<file path="src/rtl/fpu_ss_predecode_queue.sv">
// Predecodes RISC-V F/D instruction words into offload flags and queues them with their IDs.
// Latency: 1 cycle from request handshake to response. There is no bypass path to the outputs.
// Backpressure: req_ready_o drops when the queue is full, and the head entry is held until rsp_ready_i.
module fpu_ss_predecode_queue #(
    parameter int unsigned DEPTH     = 4,
    parameter int unsigned RVD       = 0,
    parameter int unsigned ID_WIDTH  = 4,
    parameter int unsigned CNT_WIDTH = 16
) (
    input  logic                 clk_i,
    input  logic                 rst_i,
    input  logic                 flush_i,
    input  logic                 req_valid_i,
    output logic                 req_ready_o,
    input  logic [31:0]          req_instr_i,
    input  logic [ID_WIDTH-1:0]  req_id_i,
    output logic                 rsp_valid_o,
    input  logic                 rsp_ready_i,
    output logic                 rsp_accept_o,
    output logic                 rsp_writeback_o,
    output logic                 rsp_is_mem_op_o,
    output logic [2:0]           rsp_use_rs_o,
    output logic [ID_WIDTH-1:0]  rsp_id_o,
    output logic [CNT_WIDTH-1:0] accept_cnt_o,
    output logic [CNT_WIDTH-1:0] reject_cnt_o
);

    localparam int unsigned PTR_W = $clog2(DEPTH);
    localparam int unsigned OCC_W = PTR_W + 1;

    localparam logic [6:0] OPC_LOAD_FP  = 7'b0000111;
    localparam logic [6:0] OPC_STORE_FP = 7'b0100111;
    localparam logic [6:0] OPC_MADD     = 7'b1000011;
    localparam logic [6:0] OPC_MSUB     = 7'b1000111;
    localparam logic [6:0] OPC_NMSUB    = 7'b1001011;
    localparam logic [6:0] OPC_NMADD    = 7'b1001111;
    localparam logic [6:0] OPC_OP_FP    = 7'b1010011;
    localparam logic [6:0] OPC_SYSTEM   = 7'b1110011;

    typedef enum logic [2:0] {
        CLS_UNKNOWN,
        CLS_COMPUTE,
        CLS_F2I,
        CLS_I2F,
        CLS_MEM,
        CLS_CSR
    } cls_e;

    typedef struct packed {
        logic                accept;
        logic                writeback;
        logic                is_mem;
        logic [2:0]          use_rs;
        logic [ID_WIDTH-1:0] id;
    } entry_t;

    // Instruction fields
    logic [6:0]  opcode;
    logic [4:0]  funct5;
    logic [1:0]  fmt;
    logic [4:0]  rs2;
    logic [2:0]  funct3;
    logic [11:0] csr_addr;
    logic        fmt_ok;
    logic        mem_width_ok;
    logic        csr_is_fp;
    logic        unused_instr_bits;

    assign opcode   = req_instr_i[6:0];
    assign funct5   = req_instr_i[31:27];
    assign fmt      = req_instr_i[26:25];
    assign rs2      = req_instr_i[24:20];
    assign funct3   = req_instr_i[14:12];
    assign csr_addr = req_instr_i[31:20];

    // Double-precision formats and widths only exist when RVD is enabled.
    assign fmt_ok       = (fmt == 2'b00) || ((RVD != 0) && (fmt == 2'b01));
    assign mem_width_ok = (funct3 == 3'b010) || ((RVD != 0) && (funct3 == 3'b011));
    assign csr_is_fp    = (csr_addr == 12'h001) || (csr_addr == 12'h002) || (csr_addr == 12'h003);

    // rs1 and rd never influence classification.
    assign unused_instr_bits = ^{req_instr_i[19:15], req_instr_i[11:7]};

    cls_e   dec_cls;
    entry_t dec_entry;

    // Classify the incoming instruction word.
    always_comb begin
        dec_cls = CLS_UNKNOWN;
        unique case (opcode)
            OPC_LOAD_FP, OPC_STORE_FP: begin
                if (mem_width_ok) dec_cls = CLS_MEM;
            end
            OPC_MADD, OPC_MSUB, OPC_NMSUB, OPC_NMADD: begin
                if (fmt_ok) dec_cls = CLS_COMPUTE;
            end
            OPC_OP_FP: begin
                if (fmt_ok) begin
                    unique case (funct5)
                        5'b00000, 5'b00001, 5'b00010, 5'b00011: dec_cls = CLS_COMPUTE;
                        5'b01011: if (rs2 == 5'd0) dec_cls = CLS_COMPUTE;
                        5'b00100: if (funct3 <= 3'b010) dec_cls = CLS_COMPUTE;
                        5'b00101: if (funct3 <= 3'b001) dec_cls = CLS_COMPUTE;
                        5'b10100: if (funct3 <= 3'b010) dec_cls = CLS_F2I;
                        5'b11100: if ((rs2 == 5'd0) && (funct3 <= 3'b001)) dec_cls = CLS_F2I;
                        5'b11000: if (rs2[4:1] == 4'd0) dec_cls = CLS_F2I;
                        5'b11010: if (rs2[4:1] == 4'd0) dec_cls = CLS_I2F;
                        5'b11110: if ((rs2 == 5'd0) && (funct3 == 3'b000)) dec_cls = CLS_I2F;
                        default: dec_cls = CLS_UNKNOWN;
                    endcase
                end
            end
            OPC_SYSTEM: begin
                if (((funct3 == 3'b001) || (funct3 == 3'b010)) && csr_is_fp) begin
                    dec_cls = CLS_CSR;
                end else if ((funct3 == 3'b101) &&
                             ((csr_addr == 12'h001) || (csr_addr == 12'h002))) begin
                    // Immediate writes to frm/fflags only return the old value to the integer side.
                    dec_cls = CLS_F2I;
                end
            end
            default: dec_cls = CLS_UNKNOWN;
        endcase
    end

    // Translate the class into the flag set stored in the queue.
    always_comb begin
        dec_entry           = '0;
        dec_entry.id        = req_id_i;
        unique case (dec_cls)
            CLS_COMPUTE: dec_entry.accept = 1'b1;
            CLS_F2I: begin
                dec_entry.accept    = 1'b1;
                dec_entry.writeback = 1'b1;
            end
            CLS_I2F: begin
                dec_entry.accept = 1'b1;
                dec_entry.use_rs = 3'b001;
            end
            CLS_MEM: begin
                dec_entry.accept = 1'b1;
                dec_entry.is_mem = 1'b1;
                dec_entry.use_rs = 3'b001;
            end
            CLS_CSR: begin
                dec_entry.accept    = 1'b1;
                dec_entry.writeback = 1'b1;
                dec_entry.use_rs    = 3'b001;
            end
            default: dec_entry.accept = 1'b0;
        endcase
    end

    // Queue state
    entry_t             mem_q [DEPTH];
    logic [PTR_W-1:0]   wr_ptr_q, wr_ptr_d;
    logic [PTR_W-1:0]   rd_ptr_q, rd_ptr_d;
    logic [OCC_W-1:0]   occ_q, occ_d;
    logic               full, empty;
    logic               push, pop;

    assign full        = (occ_q == OCC_W'(DEPTH));
    assign empty       = (occ_q == '0);
    assign req_ready_o = !full;
    assign rsp_valid_o = !empty;

    // A flush cancels both the handshake write and the head retirement of its cycle.
    assign push = req_valid_i && req_ready_o && !flush_i;
    assign pop  = rsp_valid_o && rsp_ready_i && !flush_i;

    // Next-state pointers and occupancy.
    always_comb begin
        wr_ptr_d = wr_ptr_q;
        rd_ptr_d = rd_ptr_q;
        occ_d    = occ_q;
        if (flush_i) begin
            wr_ptr_d = '0;
            rd_ptr_d = '0;
            occ_d    = '0;
        end else begin
            if (push) wr_ptr_d = wr_ptr_q + PTR_W'(1);
            if (pop)  rd_ptr_d = rd_ptr_q + PTR_W'(1);
            if (push && !pop)      occ_d = occ_q + OCC_W'(1);
            else if (pop && !push) occ_d = occ_q - OCC_W'(1);
        end
    end

    // Pointer and occupancy registers; reset overrides flush, push and pop.
    always_ff @(posedge clk_i) begin
        if (rst_i) begin
            wr_ptr_q <= '0;
            rd_ptr_q <= '0;
            occ_q    <= '0;
        end else begin
            wr_ptr_q <= wr_ptr_d;
            rd_ptr_q <= rd_ptr_d;
            occ_q    <= occ_d;
        end
    end

    // Entry storage is written on a handshake; contents are don't-care while empty.
    always_ff @(posedge clk_i) begin
        if (push && !rst_i) mem_q[wr_ptr_q] <= dec_entry;
    end

    entry_t head;
    assign head            = mem_q[rd_ptr_q];
    assign rsp_accept_o    = head.accept;
    assign rsp_writeback_o = head.writeback;
    assign rsp_is_mem_op_o = head.is_mem;
    assign rsp_use_rs_o    = head.use_rs;
    assign rsp_id_o        = head.id;

    // Saturating statistics; only reset clears them, flush leaves them alone.
    logic [CNT_WIDTH-1:0] accept_cnt_q;
    logic [CNT_WIDTH-1:0] reject_cnt_q;

    always_ff @(posedge clk_i) begin
        if (rst_i) begin
            accept_cnt_q <= '0;
            reject_cnt_q <= '0;
        end else if (push) begin
            if (dec_entry.accept) begin
                if (accept_cnt_q != '1) accept_cnt_q <= accept_cnt_q + CNT_WIDTH'(1);
            end else begin
                if (reject_cnt_q != '1) reject_cnt_q <= reject_cnt_q + CNT_WIDTH'(1);
            end
        end
    end

    assign accept_cnt_o = accept_cnt_q;
    assign reject_cnt_o = reject_cnt_q;

endmodule
</file>
<file path="config.mk">
export PLATFORM = asap7
export DESIGN_NAME = fpu_ss_predecode_queue
export DESIGN_NICKNAME = d
export VERILOG_FILES = /design/src/rtl/fpu_ss_predecode_queue.sv
export SDC_FILE = /design/constraint.sdc
export NUM_CORES = 1
export LEC_CHECK = 0
export ABC_CLOCK_PERIOD_IN_PS = 460
export BUFFER_PORTS_ARGS = -buffer_cell BUFx4_ASAP7_75t_R
export CAP_MARGIN = 10
export CORE_AREA = 1 1 11.5 11.7
export CORNER = BC
export CTS_CLUSTER_DIAMETER = 8
export CTS_CLUSTER_SIZE = 28
export DETAILED_ROUTE_END_ITERATION = 10
export DIE_AREA = 0 0 12.5 12.7
export HOLD_SLACK_MARGIN = 15.0
export PLACE_DENSITY_LB_ADDON = 0.15
export SLEW_MARGIN = 20
export SYNTH_ARGS = -nofsm -noshare
export SYNTH_HDL_FRONTEND = slang
export SYNTH_SLANG_ARGS = --single-unit
</file>
<file path="constraint.sdc">
# times in ps, capacitances in fF
create_clock -name clk_i -period 460 [get_ports clk_i]
set_clock_uncertainty 20 [all_clocks]
set_input_delay 46 -clock clk_i [delete_from_list [all_inputs] [get_ports clk_i]]
set_output_delay 46 -clock clk_i [all_outputs]
set_load 2 [all_outputs]
</file>
<file path="asap7_excerpts/config.mk">
# Some lines of asap7/config.mk
# The design's config.mk overrides what is set with ?=.
export DONT_USE_CELLS          = *x1p*_ASAP7* *xp*_ASAP7*
export DONT_USE_CELLS          += SDF* ICG*
export IO_PLACER_H             ?= M4
export IO_PLACER_V             ?= M5
export PLACE_DENSITY ?= 0.60
export MIN_ROUTING_LAYER       ?= M2
export MIN_CLK_ROUTING_LAYER   ?= M4
export MAX_ROUTING_LAYER       ?= M7
</file>
<file path="asap7_excerpts/tech.lef">
# Some lines of asap7/lef/asap7_tech_1x_201209.lef
LAYER M2
  TYPE ROUTING ;
  DIRECTION HORIZONTAL ;
  WIDTH 0.018 ;
  PITCH 0.045 0.036 ;
END M2
LAYER M3
  TYPE ROUTING ;
  DIRECTION VERTICAL ;
  PITCH 0.036 ;
  WIDTH 0.018 ;
END M3
LAYER M4
  TYPE ROUTING ;
  DIRECTION HORIZONTAL ;
  PITCH 0.048 ;
  WIDTH 0.024 ;
END M4
LAYER M5
  TYPE ROUTING ;
  DIRECTION VERTICAL ;
  PITCH 0.048 ;
  WIDTH 0.024 ;
END M5
LAYER M6
  TYPE ROUTING ;
  DIRECTION HORIZONTAL ;
  PITCH 0.064 ;
  WIDTH 0.032 ;
END M6
LAYER M7
  TYPE ROUTING ;
  DIRECTION VERTICAL ;
  PITCH 0.064 ;
  WIDTH 0.032 ;
  TYPE ROUTING ;
  DIRECTION VERTICAL ;
END M7
# Some lines of asap7/lef/asap7sc7p5t_28_R_1x_220121a.lef
SITE asap7sc7p5t
  CLASS CORE ;
  SIZE 0.054 BY 0.270 ;
END asap7sc7p5t
</file>
<file path="asap7_excerpts/setRC.tcl">
# Some lines of asap7/setRC.tcl
# Resistance in kohm and capacitance in fF, per um of wire. Final timing uses extracted values instead.
set_layer_rc -layer M2 -resistance 4.62311E-02 -capacitance 1.84542E-01
set_layer_rc -layer M3 -resistance 3.63251E-02 -capacitance 1.53955E-01
set_layer_rc -layer M4 -resistance 2.03083E-02 -capacitance 1.89434E-01
set_layer_rc -layer M5 -resistance 1.93005E-02 -capacitance 1.71593E-01
set_layer_rc -layer M6 -resistance 1.18619E-02 -capacitance 1.76146E-01
set_layer_rc -layer M7 -resistance 1.25311E-02 -capacitance 1.47030E-01
set_wire_rc -signal -resistance 3.23151E-02 -capacitance 1.73323E-01
set_wire_rc -clock -resistance 5.13971E-02 -capacitance 1.44549E-01
</file>
<file path="asap7_excerpts/cells.lib">
/* Parts of the Liberty data used for synthesis and timing (excerpt, values as in the source). It
   holds, for a selection of cell families, the type with the most total area after synthesis (run
   1). Some cells of the worst setup path after layout (run 1) are included. Delay tables are given
   for some arcs of that path. Further tables are examples, with their first few index points only.
   All files have the units and conditions of the first. Other cells, attributes and tables are
   omitted. */
/* asap7/lib/NLDM/asap7sc7p5t_AO_RVT_FF_nldm_211120.lib.gz */
library (asap7sc7p5t_AO_RVT_FF_nldm_211120) {
  delay_model : table_lookup;
  capacitive_load_unit (1,ff);
  leakage_power_unit : "1pW";
  time_unit : "1ps";
  voltage_unit : "1V";
  nom_temperature : 0;
  nom_voltage : 0.77;
  operating_conditions (PVT_0P77V_0C) {
    process : 1;
    temperature : 0;
    voltage : 0.77;
  }
  power_lut_template (power_template_7x7_x1) {
    variable_1 : input_transition_time;
    variable_2 : total_output_net_capacitance;
  }
  cell (AO21x1_ASAP7_75t_R) {
    area : 0.08748;
    leakage_power () {
      value : 82.0151;
    }
    pin (Y) {
      direction : output;
      function : "(A1 * A2) + (B)";
      max_capacitance : 46.08;
      internal_power () {
        related_pin : "B";
        when : "(!A1 * !A2)";
        rise_power (power_template_7x7_x1) {
          index_1 ("5, 10, 20");
          index_2 ("0.72, 1.44, 2.88");
          values ( \
            "0.124563, 0.130423, 0.135505", \
            "0.118582, 0.123404, 0.128664", \
            "0.11508, 0.119451, 0.125006" \
          );
        }
      }
    }
    pin (A1) {
      direction : input;
      capacitance : 0.620008;
    }
    pin (A2) {
      direction : input;
      capacitance : 0.634173;
    }
    pin (B) {
      direction : input;
      capacitance : 0.634463;
    }
  }
}
/* asap7/lib/NLDM/asap7sc7p5t_SIMPLE_RVT_FF_nldm_211120.lib.gz */
library (asap7sc7p5t_SIMPLE_RVT_FF_nldm_250407) {
  lu_table_template (delay_template_7x7) {
    variable_1 : input_net_transition;
    variable_2 : total_output_net_capacitance;
  }
  cell (AND3x1_ASAP7_75t_R) {
    area : 0.08748;
    pin (Y) {
      direction : output;
      function : "(A * B * C)";
      max_capacitance : 46.08;
      timing () {
        related_pin : "B";
        timing_sense : positive_unate;
        timing_type : combinational;
        cell_rise (delay_template_7x7) {
          index_1 ("5, 10, 20, 40, 80, 160, 320");
          index_2 ("0.72, 1.44, 2.88, 5.76, 11.52, 23.04, 46.08");
          values ( \
            "16.7725, 19.377, 23.8259, 31.8249, 47.072, 77.2787, 137.556", \
            "17.7186, 20.3156, 24.7689, 32.771, 48.0234, 78.2219, 138.515", \
            "19.5793, 22.1907, 26.653, 34.652, 49.9277, 80.1295, 140.418", \
            "22.2795, 24.9614, 29.5257, 37.6974, 53.023, 83.2383, 143.532", \
            "26.2325, 28.9676, 33.5729, 41.7565, 57.2065, 87.5833, 147.897", \
            "31.7725, 34.6854, 39.4779, 47.7063, 63.1082, 93.4879, 153.993", \
            "39.2848, 42.629, 47.7858, 56.3258, 71.9671, 102.407, 162.912" \
          );
        }
      }
    }
    pin (A) {
      direction : input;
      capacitance : 0.653322;
    }
    pin (B) {
      direction : input;
      capacitance : 0.612447;
    }
    pin (C) {
      direction : input;
      capacitance : 0.645417;
    }
  }
  cell (NAND2x1_ASAP7_75t_R) {
    area : 0.08748;
    cell_leakage_power : 73.0228;
    leakage_power () {
      value : 73.0228;
    }
    pin (Y) {
      direction : output;
      function : "(!A) + (!B)";
      max_capacitance : 46.08;
    }
    pin (A) {
      direction : input;
      capacitance : 1.07898;
    }
    pin (B) {
      direction : input;
      capacitance : 1.08055;
    }
  }
  cell (NOR2x1_ASAP7_75t_R) {
    area : 0.08748;
    cell_leakage_power : 45.8729;
    leakage_power () {
      value : 45.8729;
    }
    pin (Y) {
      direction : output;
      function : "(!A * !B)";
      max_capacitance : 46.08;
    }
    pin (A) {
      direction : input;
      capacitance : 1.08944;
    }
    pin (B) {
      direction : input;
      capacitance : 1.10419;
    }
  }
  cell (NOR3x1_ASAP7_75t_R) {
    area : 0.16038;
    pin (Y) {
      direction : output;
      function : "(!A * !B * !C)";
      max_capacitance : 46.08;
      timing () {
        related_pin : "C";
        timing_sense : negative_unate;
        timing_type : combinational;
        cell_rise (delay_template_7x7) {
          index_1 ("5, 10, 20, 40, 80, 160, 320");
          index_2 ("0.72, 1.44, 2.88, 5.76, 11.52, 23.04, 46.08");
          values ( \
            "8.70998, 10.6374, 14.4252, 21.9326, 36.8885, 66.7242, 126.379", \
            "9.84911, 11.7959, 15.6002, 23.1155, 38.0674, 67.9215, 127.594", \
            "11.361, 13.5106, 17.5203, 25.0658, 40.0496, 69.9097, 129.596", \
            "13.2772, 15.7221, 20.1755, 28.3482, 43.5199, 73.4265, 133.142", \
            "15.301, 18.3658, 23.6946, 32.9777, 49.6062, 80.0709, 139.835", \
            "16.6686, 20.8467, 27.8209, 39.2285, 58.4077, 91.7715, 152.996", \
            "16.542, 22.3689, 31.8469, 46.7789, 70.378, 109.522, 176.924" \
          );
        }
      }
    }
    pin (A) {
      direction : input;
      capacitance : 1.43523;
    }
    pin (B) {
      direction : input;
      capacitance : 1.39649;
    }
    pin (C) {
      direction : input;
      capacitance : 1.3572;
    }
  }
  cell (OR5x1_ASAP7_75t_R) {
    area : 0.11664;
    pin (Y) {
      direction : output;
      function : "(A) + (B) + (C) + (D) + (E)";
      max_capacitance : 46.08;
      timing () {
        related_pin : "E";
        timing_sense : positive_unate;
        timing_type : combinational;
        cell_fall (delay_template_7x7) {
          index_1 ("5, 10, 20, 40, 80, 160, 320");
          index_2 ("0.72, 1.44, 2.88, 5.76, 11.52, 23.04, 46.08");
          values ( \
            "31.5083, 34.6834, 39.835, 48.3359, 63.0679, 90.3514, 143.77", \
            "32.3439, 35.5111, 40.6736, 49.1681, 63.9006, 91.1815, 144.6", \
            "33.7983, 36.968, 42.1233, 50.6051, 65.3382, 92.6386, 146.06", \
            "36.176, 39.3605, 44.5211, 53.0345, 67.7755, 95.0875, 148.482", \
            "39.1863, 42.4702, 47.7857, 56.4203, 71.3412, 98.781, 152.188", \
            "43.464, 46.8916, 52.3713, 61.2829, 76.4368, 104.05, 157.606", \
            "50.9656, 54.6716, 60.5459, 69.905, 85.5438, 113.487, 167.243" \
          );
        }
      }
    }
    pin (A) {
      direction : input;
      capacitance : 0.56734;
    }
    pin (B) {
      direction : input;
      capacitance : 0.522478;
    }
    pin (C) {
      direction : input;
      capacitance : 0.520474;
    }
    pin (D) {
      direction : input;
      capacitance : 0.52088;
    }
    pin (E) {
      direction : input;
      capacitance : 0.561649;
    }
  }
}
/* asap7/lib/NLDM/asap7sc7p5t_SEQ_RVT_FF_nldm_220123.lib */
library (asap7sc7p5t_SEQ_RVT_FF_nldm_220123) {
  power_lut_template (passive_power_template_7x1) {
    variable_1 : input_transition_time;
  }
  cell (DFFHQNx1_ASAP7_75t_R) {
    area : 0.2916;
    leakage_power () {
      value : 150.698;
    }
    pin (QN) {
      direction : output;
      function : "IQN";
      max_capacitance : 46.08;
    }
    pin (CLK) {
      direction : input;
      capacitance : 0.52201;
      internal_power () {
        when : "(!D * !QN)";
        fall_power (passive_power_template_7x1) {
          index_1 ("5, 10");
          values ( \
            "0.729938, 0.724046" \
          );
        }
      }
    }
    pin (D) {
      direction : input;
      capacitance : 0.62135;
    }
    ff (IQN,IQNN) {
      clocked_on : "CLK";
      next_state : "!D";
    }
  }
}
</file>
**Word-level counts from Yosys, hierarchy flattened**

Memory sizes are Yosys's and may differ from the RTL's. A register that Yosys moved wholly into a read port is not among the register bits.
Index checks and enable logic that the tools add are counted.

- Output and inout port bits: 44
- Register bits after elaboration: 39
- Memories kept: 1
- RAM bits: 32
- Input bits: 41

- Bitwise gates (word level): 1
- Reduce and logical (&&, ||, !) cells: 36
- $lt $le $gt $ge: 2
- Equality and inequality tests: 33
- Add/sub/neg operators: 6
- Mux-type cells: 25

Memories:

| name | depth | width | rd ports | clocked after memory_dff | write ports | line | text |
|---|---|---|---|---|---|---|---|
| mem_q | 4 | 8 | 1 | 1 | 1 | 155 | `entry_t mem_q [DEPTH];` |

Operators by type and width:

| kind | number |
|---|---|
| $eq A7 B7 Y1 const B | 6 |
| $add A16 B1 Y16 const B | 2 |
| $ne A16 B16 Y1 const B | 2 |
| $eq A5 B5 Y1 const B | 5 |
| $eq A12 B2 Y1 const B | 2 |
| $mux W2 | 9 |
| $pmux W2 S9 | 1 |
| $eq A12 B1 Y1 const B | 1 |
| $eq A3 B3 Y1 const B | 4 |
| $mux W3 | 4 |
| $pmux W3 S4 | 1 |
| $logic_and A1 B1 Y1 | 11 |
| $eq A5 B2 Y1 const B | 2 |
| $eq A5 B3 Y1 const B | 2 |
| $logic_not A5 Y1 | 2 |
| $mux W1 | 10 |
| $eq A3 B2 Y1 const B | 3 |
| $reduce_or A4 Y1 | 2 |
| $eq A7 B3 Y1 const B | 1 |
| $eq A7 B6 Y1 const B | 1 |
| $eq A3 B1 Y1 const B | 2 |
| $logic_not A1 Y1 | 6 |
| $logic_not A3 Y1 | 2 |
| $reduce_and A3 Y1 | 2 |
| 15 further kinds | 20 |

**Depth between registers and ports, before layout**

Gate-level depths: netlist (run 1).

- Word-level depth: 11
- Gate-level depth with buffers: 12
- Gate-level depth less buffers: 8

**Worst setup path before layout (run 1)**

Ideal clock, no wire load.

- Kind: input to register
- Start point: input req_instr_i[28]
- End point: register accept_cnt_q[1], in the netlist accept_cnt_o[1]
- Data arrival time: 272.9 ps
- Data required time: 424.8 ps
- Setup slack: 151.9 ps
- Buffers on the path: 4
- Cell stages on the path: 12
- Path through: BUFx4f OR4x1 OR3x1 OR5x1 NAND2x1 AO221x1 BUFx6f OA211x2 BUFx6f BUFx12f AO21x1 AND3x2

- Longest elaborated chain between the ends: 10
- Elaborated cells on any way between the ends: 33
- Classes of those cells: 19 x eq/ne; 6 x mux; 8 x reduce/logical

RTL lines:

| item | line | text |
|---|---|---|
| start: declaration | 15 | `input logic [31:0] req_instr_i,` |
| branches (longest 5 deep; another with $pmux W2 S9) | -- |  |
| $pmux W3 S4 * | 90 | `unique case (opcode)` |
| $eq A3 B3 Y1, or another cell as far along | 130 | `unique case (dec_cls)` |
| $reduce_or A5 Y1 (no source line) * | -- |  |
| $mux W1 * | 130 |  |
| $reduce_and A3 Y1 (no source line) * | -- |  |
| end signal: assignment | 224 | `if (accept_cnt_q != '1) accept_cnt_q <= accept_cnt_q + CNT_WIDTH'(1);` |
| end: declaration | 215 | `logic [CNT_WIDTH-1:0] accept_cnt_q;` |

Mark *: on every way between the ends.
A chain may end at the register's enable or synchronous reset.

**Final worst setup path (run 1)**

- Start point: register reject_cnt_q[3], in the netlist reject_cnt_o[3]
- End point: register reject_cnt_q[9], in the netlist reject_cnt_o[9]

- Longest elaborated chain between the ends: 2
- Elaborated cells on any way between the ends: 3
- Classes of those cells: 1 x add/sub; 1 x eq/ne; 1 x reduce/logical

RTL lines:

| item | line | text |
|---|---|---|
| start: declaration | 216 | `logic [CNT_WIDTH-1:0] reject_cnt_q;` |
| start signal: assignment | 226 | `if (reject_cnt_q != '1) reject_cnt_q <= reject_cnt_q + CNT_WIDTH'(1);` |
| branches (longest 2 deep; another with $add A16 B1 Y16) | -- |  |

Several ways; the timed one is not identified.

**The excerpt's cells in the synthesized netlist (run 1)**

Instances and area:

| cell | number | area (um2) |
|---|---|---|
| DFFHQNx1 | 73 | 21.287 |
| AO21x1 | 46 | 4.024 |
| NAND2x1 | 41 | 3.587 |
| NOR2x1 | 34 | 2.974 |
| AND3x1 | 16 | 1.400 |
| OR5x1 | 7 | 0.816 |
| NOR3x1 | 1 | 0.160 |
| types not in the excerpt (30) | 266 | 24.305 |
| total | 484 | 58.553 |

**Worst setup path after layout (run 1), arc by arc**

Loads are pin plus wire capacitance. Wire resistance can move a delay away from a plain table lookup.

- Kind: register to register
- Clock arrival at the launching flip-flop: 45.9 ps

Arc by arc:

| cell | timing arc | edge in and out | input wire delay (ps) | input slew (ps) | fanout | load (fF) | cell delay (ps) |
|---|---|---|---|---|---|---|---|
| DFFHQNx1 | CLK to QN | rise to fall | 0.0 | 25.2 | 4 | 3.63 | 49.0 |
| OR5x1 | D to Y | fall to fall | 0.4 | 29.3 | 5 | 4.26 | 47.0 |
| OR5x1 | E to Y | fall to fall | 0.6 | 31.1 | 6 | 5.42 | 50.4 |
| OR3x1 | B to Y | fall to fall | 1.2 | 37.2 | 4 | 4.18 | 35.7 |
| NOR3x1 | C to Y | fall to rise | 0.3 | 26.9 | 1 | 1.04 | 13.0 |
| OR3x2 | C to Y | rise to rise | 0.2 | 18.4 | 3 | 2.41 | 17.8 |
| OR2x2 | B to Y | rise to rise | 0.1 | 11.3 | 20 | 18.40 | 37.4 |
| OR3x1 | C to Y | rise to rise | 2.6 | 62.1 | 2 | 1.89 | 23.3 |
| AND3x1 | B to Y | rise to rise | 0.1 | 14.6 | 1 | 0.72 | 18.5 |

- Data arrival time: 343.5 ps
- Data required time: 477.8 ps
- Setup slack: 134.3 ps

==> summary.txt, run 1 <==
Drt
  • Drc violations: 0
  • Routed len/inst: around 1.6 um
  • DRT Pass-1 Iters: 3
  • Final WL: between 1000 and 1500 um
  • Vias/cell: approximately 6.7
  • ANT nets after route: 0
  • DR iter-0 viols: 90
  • Via count: roughly 4.2k

Cells and area
  • Inserted Diodes: 0
  • Final instance area: slightly below 70 sq um
  • Area growth syn-to-layout: 16.4%
  • Share of post-route cells with drive strength above 1: between 30% and 40%
  • Nets: 591

Yosys
  • Complex-gate fraction of the synthesized area: between 20% and 30%
  • Syn Area/Cell: about 0.12 sq um
  • Post-synth cell types: 37
  • Main area contributors after synthesis: DFFHQNx1 (36%), AO21x1 (6.9%), NAND2x1 (6.1%), NOR2x1 (5.1%), INVx1 (4.9%)
  • Syn Std Cell Area: roughly 59 sq um
  • Commonest register cell after synthesis: DFFHQNx1
  • Biggest area consumer among synthesized cells: DFFHQNx1
  • Adder-cell share of the synthesized area: 0%
  • Post-synthesis sequential area ratio: a little over a third
  • Main combinational cell family by area after synthesis: simple AND/OR/NAND/NOR gates
  • #FFs+latches synth: 73
  • Top-area cell type share of the netlist area: approximately 36%
  • Ys async rst share: 0%
  • Xor/xnor share of the synthesized area: 2.47%
  • Syn Inst Count: 484
  • Simple-Gate Fraction of Synth Area: 29.7%
  • Yosys warning count: 1

Timing
  • Slew headroom: 39.4%
  • Setup-failing EPs final: 0
  • Worst hold slack: roughly 16 ps
  • Maximum clock rate: 3070 MHz
  • RSZ-0062 raised after global routing: false
  • Final Slew Violations: 0
  • Fin crit period: ~330 ps
  • Worst-Margin Slew: slightly below 200 ps
  • Setup_tns: 0 ps
  • Final Hold Fails: 0
  • Period utilization: a little over two thirds

Placed design
  • Detail Placement HPWL: approximately 760 um
  • IO buf count: between 70 and 80
  • GPL Wtd Cong: roughly 0.50
  • DP Area: 65.6 sq um

Critical path
  • RR Endpoint: reject_cnt_o[9]$_SDFFE_PP0P_
  • CP Data Arrival Time: 344 ps
  • Crit path to: reject_cnt_o[9]$_SDFFE_PP0P_
  • Critical path fanouts, max: 20
  • R2R depth: 8
  • Setup crit start: reject_cnt_o[3]$_SDFFE_PP0P_
  • R2R Setup Slk: between 100 and 150 ps
  • FF-to-FF Start: reject_cnt_o[3]$_SDFFE_PP0P_
  • Critical Path End Type: flop
  • CP Launch Type: flop
  • Kind of critical path: reg -> reg
  • WP data required: roughly 480 ps

Clock network
  • Htree depth: 3
  • CTS Root Buffer Type: BUFx2
  • CTS tree: built
  • CTS max path bufs: 2
  • CTS sink count: 73
  • Setup bufs post-CTS: 0
  • CTS clock-pin slew for the worst setup and hold paths: approximately 25 ps
  • Clock latency on the worst-skew pair: between 40 and 50 ps
  • Num CTS Buffers: 9
  • Post-CTS Resized: 0

Floorplan
  • I/O Pins: 85
  • Core area: between 100 and 150 sq um
  • Num rows: 39
  • Die footprint: between 150 and 200 sq um
  • Die width: 12.5 um
  • Vert. Die Dim: 12.7 um
  • Starting Density: a little over half

Run
  • Max cap viols: 0

GRT
  • Tot GR Track Use: roughly 8%
  • GR Layer Usage M3: 15.1%
  • M4 Track Usage GR: 3.69%
  • Vias in the first global route: about 4k
  • Congestion Overflow GR: 0
  • Top Usage Layer GRT: M2
  • GRT M2 Usage: between 10% and 20%
  • First-pass GRT wire length: about 1700 um
  • Pin count of the biggest net entering global routing: 33

Power
  • Peak VDD IR: approximately 3.5 mV
  • Leakage: about 44 nW
  • Power per cell area: 7890 nW/um^2
  • Total power: about 540 uW

Status
  • Status: completed

Hold path
  • HP Class: reg -> reg
==> cells in the final DEF, fill, tap and decap left out, types with 13 or more instances in the layout <==
master     n
DFFHQNx1  73
BUFx4     72
INVx1     65
AO21x1    46
NAND2x1   41
NOR2x1    34
OR3x1     23
BUFx2     21
AND2x2    19
OA21x2    18
OA211x2   17
OR2x2     16
AND3x1    16
OR4x1     15
OAI21x1   13
==> registers in the layout, summed over array words and instances (netlist names), named ones only <==
signal,cells
mem_q,32
accept_cnt_o,16
reject_cnt_o,16
occ_q,3
rd_ptr_q,2
wr_ptr_q,2
==> kinds of logic (layout without fill, tap and decap cells) <==
family	count (synthesis)	in the layout
and+or+nand+nor	188	188
AOI/OAI and AO/OA	118	118
buffers and inverters	95	164
DFF	73	73
xor gates and xnor gates	9	9
other	1	2
==> layer usage <==
layer,up-vias,routed length [um]
M2,2218,419
M4,41,103
M5,0,22
M6,0,0
M7,-,0
M1,1756,-
M3,202,469
==> Yosys cell counts (3+ instances only) <==
cell type	n
BUFx4f	3
AND3x1	16
OR3x1	23
BUFx2	24
DFFHQNx1	73
INVx1	65
AND3x2	7
AND4x1	3
AO21x1	46
OA211x2	17
OR2x2	16
NAND2x1	41
OR4x1	15
OR5x1	7
AOI22x1	4
OA21x2	18
NAND3x1	3
AOI21x1	9
NOR2x1	34
AND2x2	19
XNOR2x2	7
OAI21x1	13
==> what timing repair did <==
item | in CTS | in global routing
hold buffers | 11 | 1
hold endpoints to repair | 23 | 1
endpoints found under the setup margin | 0 | 0
==> worst min-delay path by stage <==
stage                          start                      endpoint  slack [ps]  depth (start not counted)
6_report       mem_q[3][4]$_DFFE_PP_         mem_q[3][4]$_DFFE_PP_          16                          1
5_1_grt                      flush_i      rd_ptr_q[0]$_SDFFE_PP0P_          16                          4
2_1_floorplan  mem_q[0][4]$_DFFE_PP_         mem_q[0][4]$_DFFE_PP_          14                          1
3_3_place_gp   mem_q[0][4]$_DFFE_PP_         mem_q[0][4]$_DFFE_PP_          15                          1
4_1_cts                        rst_i  accept_cnt_o[0]$_SDFFE_PP0P_          15                          4
3_5_place_dp   mem_q[3][4]$_DFFE_PP_         mem_q[3][4]$_DFFE_PP_          16                          1
==> per-stage QoR <==
step / cells / setup slack [ps] / utilization (%)
floorplan: 485 / 152 / -
global placement: 605 / 103 / 59.7
detailed placement: 605 / 101 / 59.7
CTS: 631 / 138 / 62.0
global route: 632 / 124 / 62.1
finish: 632 / 134 / 62.1
==> worst max-delay path: stages (launching register included) <==
cell and delay (ps):
DFFHQNx1 49, OR5x1 47, OR5x1 50, OR3x1 36
NOR3x1 13, OR3x2 18, OR2x2 37, OR3x1 23
AND3x1 19
==> layout make-up <==
class	instances	area, sq um
Fill cell	617	41.6
Multi-Input combinational cell	315	31.7
Sequential cell	73	21.3
Timing Repair Buffer	84	8.22
Inverter	65	2.84
Tap cell	78	2.27
Clock buffer	15	1.71
Tie cell	2	0.0875
==> power by group <==
group / leakage (nW) / total [mW] / internal (mW) / switching, mW
combinational: 31.5 / 0.0936 / 0.0552 / 0.0384
sequential: 11.2 / 0.278 / 0.265 / 0.0132
clock: 1.34 / 0.166 / 0.0854 / 0.0803
total: 44.0 / 0.537 / 0.405 / 0.132
(Power assumes the default switching activity.)
==> inputs of run 2 (changes only) <==
ABC_CLOCK_PERIOD_IN_PS = 270   (was 460)
CORE_AREA = 1 1 11.9 12.1   (was 1 1 11.5 11.7)
DIE_AREA = 0 0 12.9 13.1   (was 0 0 12.5 12.7)
clock period = 270 ps   (was 460 ps; I/O delays follow)
==> run 2 against run 1 <==
The flow now finishes with violations (negative setup slack). Non-clock buffer count grew 80. Core utilization increased by 2.9 points. Via count increased by 7.4%. Routed wire length rose by 9.4%. Largest cell class unchanged. Worst hold slack worse by 0.98 ps. Register-to-register slack got worse by 140 ps. Cell area is 12% higher. Critical endpoint is now accept_cnt_o[12]$_SDFFE_PP0P_. Combinational power rose by 92%. Sequential power increased by 71%. Die area is 6.5% higher.
==> summary.txt, run 2 (synthesis results as in run 1) <==
Drt
  • DR iter-0 viols: 80 (-11%)
  • Final WL: 1110 um (+9.4%)
  • Vias/cell: 6.34 (-4.9%)
  • M4 WL: 88 um (-15%)
  • M3 WL: 535 um (+14%)
  • Via count: 4530 (+7.4%)
  • Routed len/inst: 1.55 um (-3.2%)
  • Drc violations: 0 (unchanged)
  • M2 wire length: 441 um (+5.3%)
  • DRT Pass-1 Iters: 3 (unchanged)
  • ANT nets after route: 0 (unchanged)

Cells and area
  • Share of post-route cells with drive strength above 1: 44.5% (+9.6 points)
  • Number of flip-flops in the largest register: 32 (unchanged)
  • Most frequent cells in the layout: BUFx4 (81), DFFHQNx1 (73), INVx1 (65)
  • Nets: 671 (+14%)
  • Inserted Diodes: 0 (unchanged)
  • Commonest non-fill, non-tap cell in the layout: BUFx4
  • Largest register by flop count: mem_q
  • Area growth syn-to-layout: 30.2%

Placed design
  • IO buf count: 72 (unchanged)
  • Dpl ws: -23.5 ps (-125 ps)
  • GPL Wtd Cong: 0.496 (-1.6%)
  • Detail Placement HPWL: 822 um (+8.2%)

Clock network
  • Clock latency on the worst-skew pair: 47 ps (about the same)
  • CTS clock-pin slew for the worst setup and hold paths: 17 ps (-8 ps)
  • CTS max path bufs: 2 (unchanged)
  • CTS Root Buffer Type: BUFx4
  • CTS tree: built
  • Num CTS Buffers: 9 (unchanged)
  • Htree depth: 3 (unchanged)
  • CTS sink count: 73 (unchanged)

Timing
  • Worst hold slack: 15.1 ps (-0.984 ps)
  • Period utilization: 104% (+33 points)
  • Worst-Margin Slew: 71.9 ps (-122 ps)
  • Final Hold Fails: 0 (unchanged)
  • Final setup margin: -10.0 ps (-144 ps)
  • RSZ-0062 raised after global routing: true
  • Fin crit period: 280 ps (-45.7 ps)
  • Setup-failing EPs final: 13 (+13)
  • Maximum clock rate: 3570 MHz (+16%)
  • Final Slew Violations: 0 (unchanged)
  • Slew headroom: 77.5% (+38 points)

Critical path
  • CP Launch Type: flop
  • Critical Path End Type: flop
  • Kind of critical path: reg -> reg
  • WP data required: 296 ps (-182 ps)
  • Critical path fanouts, max: 4 (-80%)
  • CP Data Arrival Time: 306 ps (-38 ps)

Floorplan
  • Starting Density: 50.0% (-3.4 points)
  • Die footprint: 169 sq um (+6.5%)
  • Core area: 117 sq um (+6.8%)
  • Num rows: 40 (+2.6%)
  • Die width: 12.9 um (+3.2%)
  • Vert. Die Dim: 13.1 um (+3.1%)
  • I/O Pins: 85 (unchanged)

Power
  • Power per cell area: 12300 nW/um^2 (+56%)
  • Peak VDD IR: 6.26 mV (+79%)
  • Leakage: 53.8 nW (+22%)

Run
  • Max cap viols: 0 (unchanged)

GRT
  • Tot GR Track Use: 8.37% (+0.29 points)
  • Congestion Overflow GR: 0 (unchanged)
  • First-pass GRT wire length: 1860 um (+9.2%)
  • Vias in the first global route: 4460 (+14%)
  • Pin count of the biggest net entering global routing: 33 (unchanged)

Status
  • Status: finished with violations
  • Failing checks: negative setup slack

Hold path
  • HP Class: reg -> reg
-- run 2: cell types whose count changed in the layout (fill, tap and decap cells not counted), sizes merged --
cell,before,now
BUF,99,178
INV,65,66
-- run 2: final cells by class --
type | instances | area, sq um
well taps | 80 | 2.33
clock buffers | 14 | 1.62
flip-flops and latches | 73 | 21.3
multi-input cells | 315 | 32.4
inverters | 65 | 2.84
clock inverters | 1 | 0.0729
tie cells | 2 | 0.0875
fillers | 670 | 41.0
repair buffers | 164 | 15.6
-- run 2: timing repair --
item / in CTS / in global routing
setup buffers: 4 / 3
pin swaps: 10 / 6
hold endpoints to repair: 42 / 0
hold buffers: 34 / 0
endpoints found under the setup margin: 6 / 14
resized for setup: 12 / 5
-- run 2: final timing paths --
path / depth (start not counted) / slack [ps] / startpoint / end
worst min register to register: 1 / 15 / mem_q[0][4]$_DFFE_PP_ / mem_q[0][4]$_DFFE_PP_
worst max-delay path: 9 / -10 / accept_cnt_o[4]$_SDFFE_PP0P_ / accept_cnt_o[12]$_SDFFE_PP0P_
worst max register to register: 9 / -10 / accept_cnt_o[4]$_SDFFE_PP0P_ / accept_cnt_o[12]$_SDFFE_PP0P_
worst min-delay path: 1 / 15 / mem_q[0][4]$_DFFE_PP_ / mem_q[0][4]$_DFFE_PP_
-- run 2: critical path, cell delays in order (launching register included) --
cell	delay [ps]
DFFHQNx1	39
OR5x1	37
OR4x1	28
OR3x1	25
OR4x1	28
OA211x2	32
BUFx6f	17
BUFx6f	13
AND5x2	21
AO21x2	17
-- run 2: metal layers --
metal  global-route usage (%)  part of all wire [%]
M2                       18.1                    40
M3                       17.0                    48
M4                       2.63                   7.9
M5                       3.30                   4.1
M6                          0                     0
M7                          0                     0
-- run 2: metrics by stage --
step / total power, mW / TNS (ps) / area [sq um] / instances / util [%]
floorplan: 0.604 / -283 / 59.4 / 485 / -
global placement: 0.655 / -465 / 70.8 / 658 / 60.4
detailed placement: 0.656 / -522 / 70.8 / 658 / 60.4
CTS: 0.942 / -87.6 / 75.7 / 711 / 64.6
global route: 0.962 / -141 / 76.2 / 714 / 65.0
finish: 0.939 / -70.2 / 76.2 / 714 / 65.0
-- run 2: where the power goes --
group          switching [mW]  total, mW  internal, mW
sequential             0.0211      0.474         0.453
clock                   0.142      0.284         0.142
combinational          0.0710      0.180         0.109
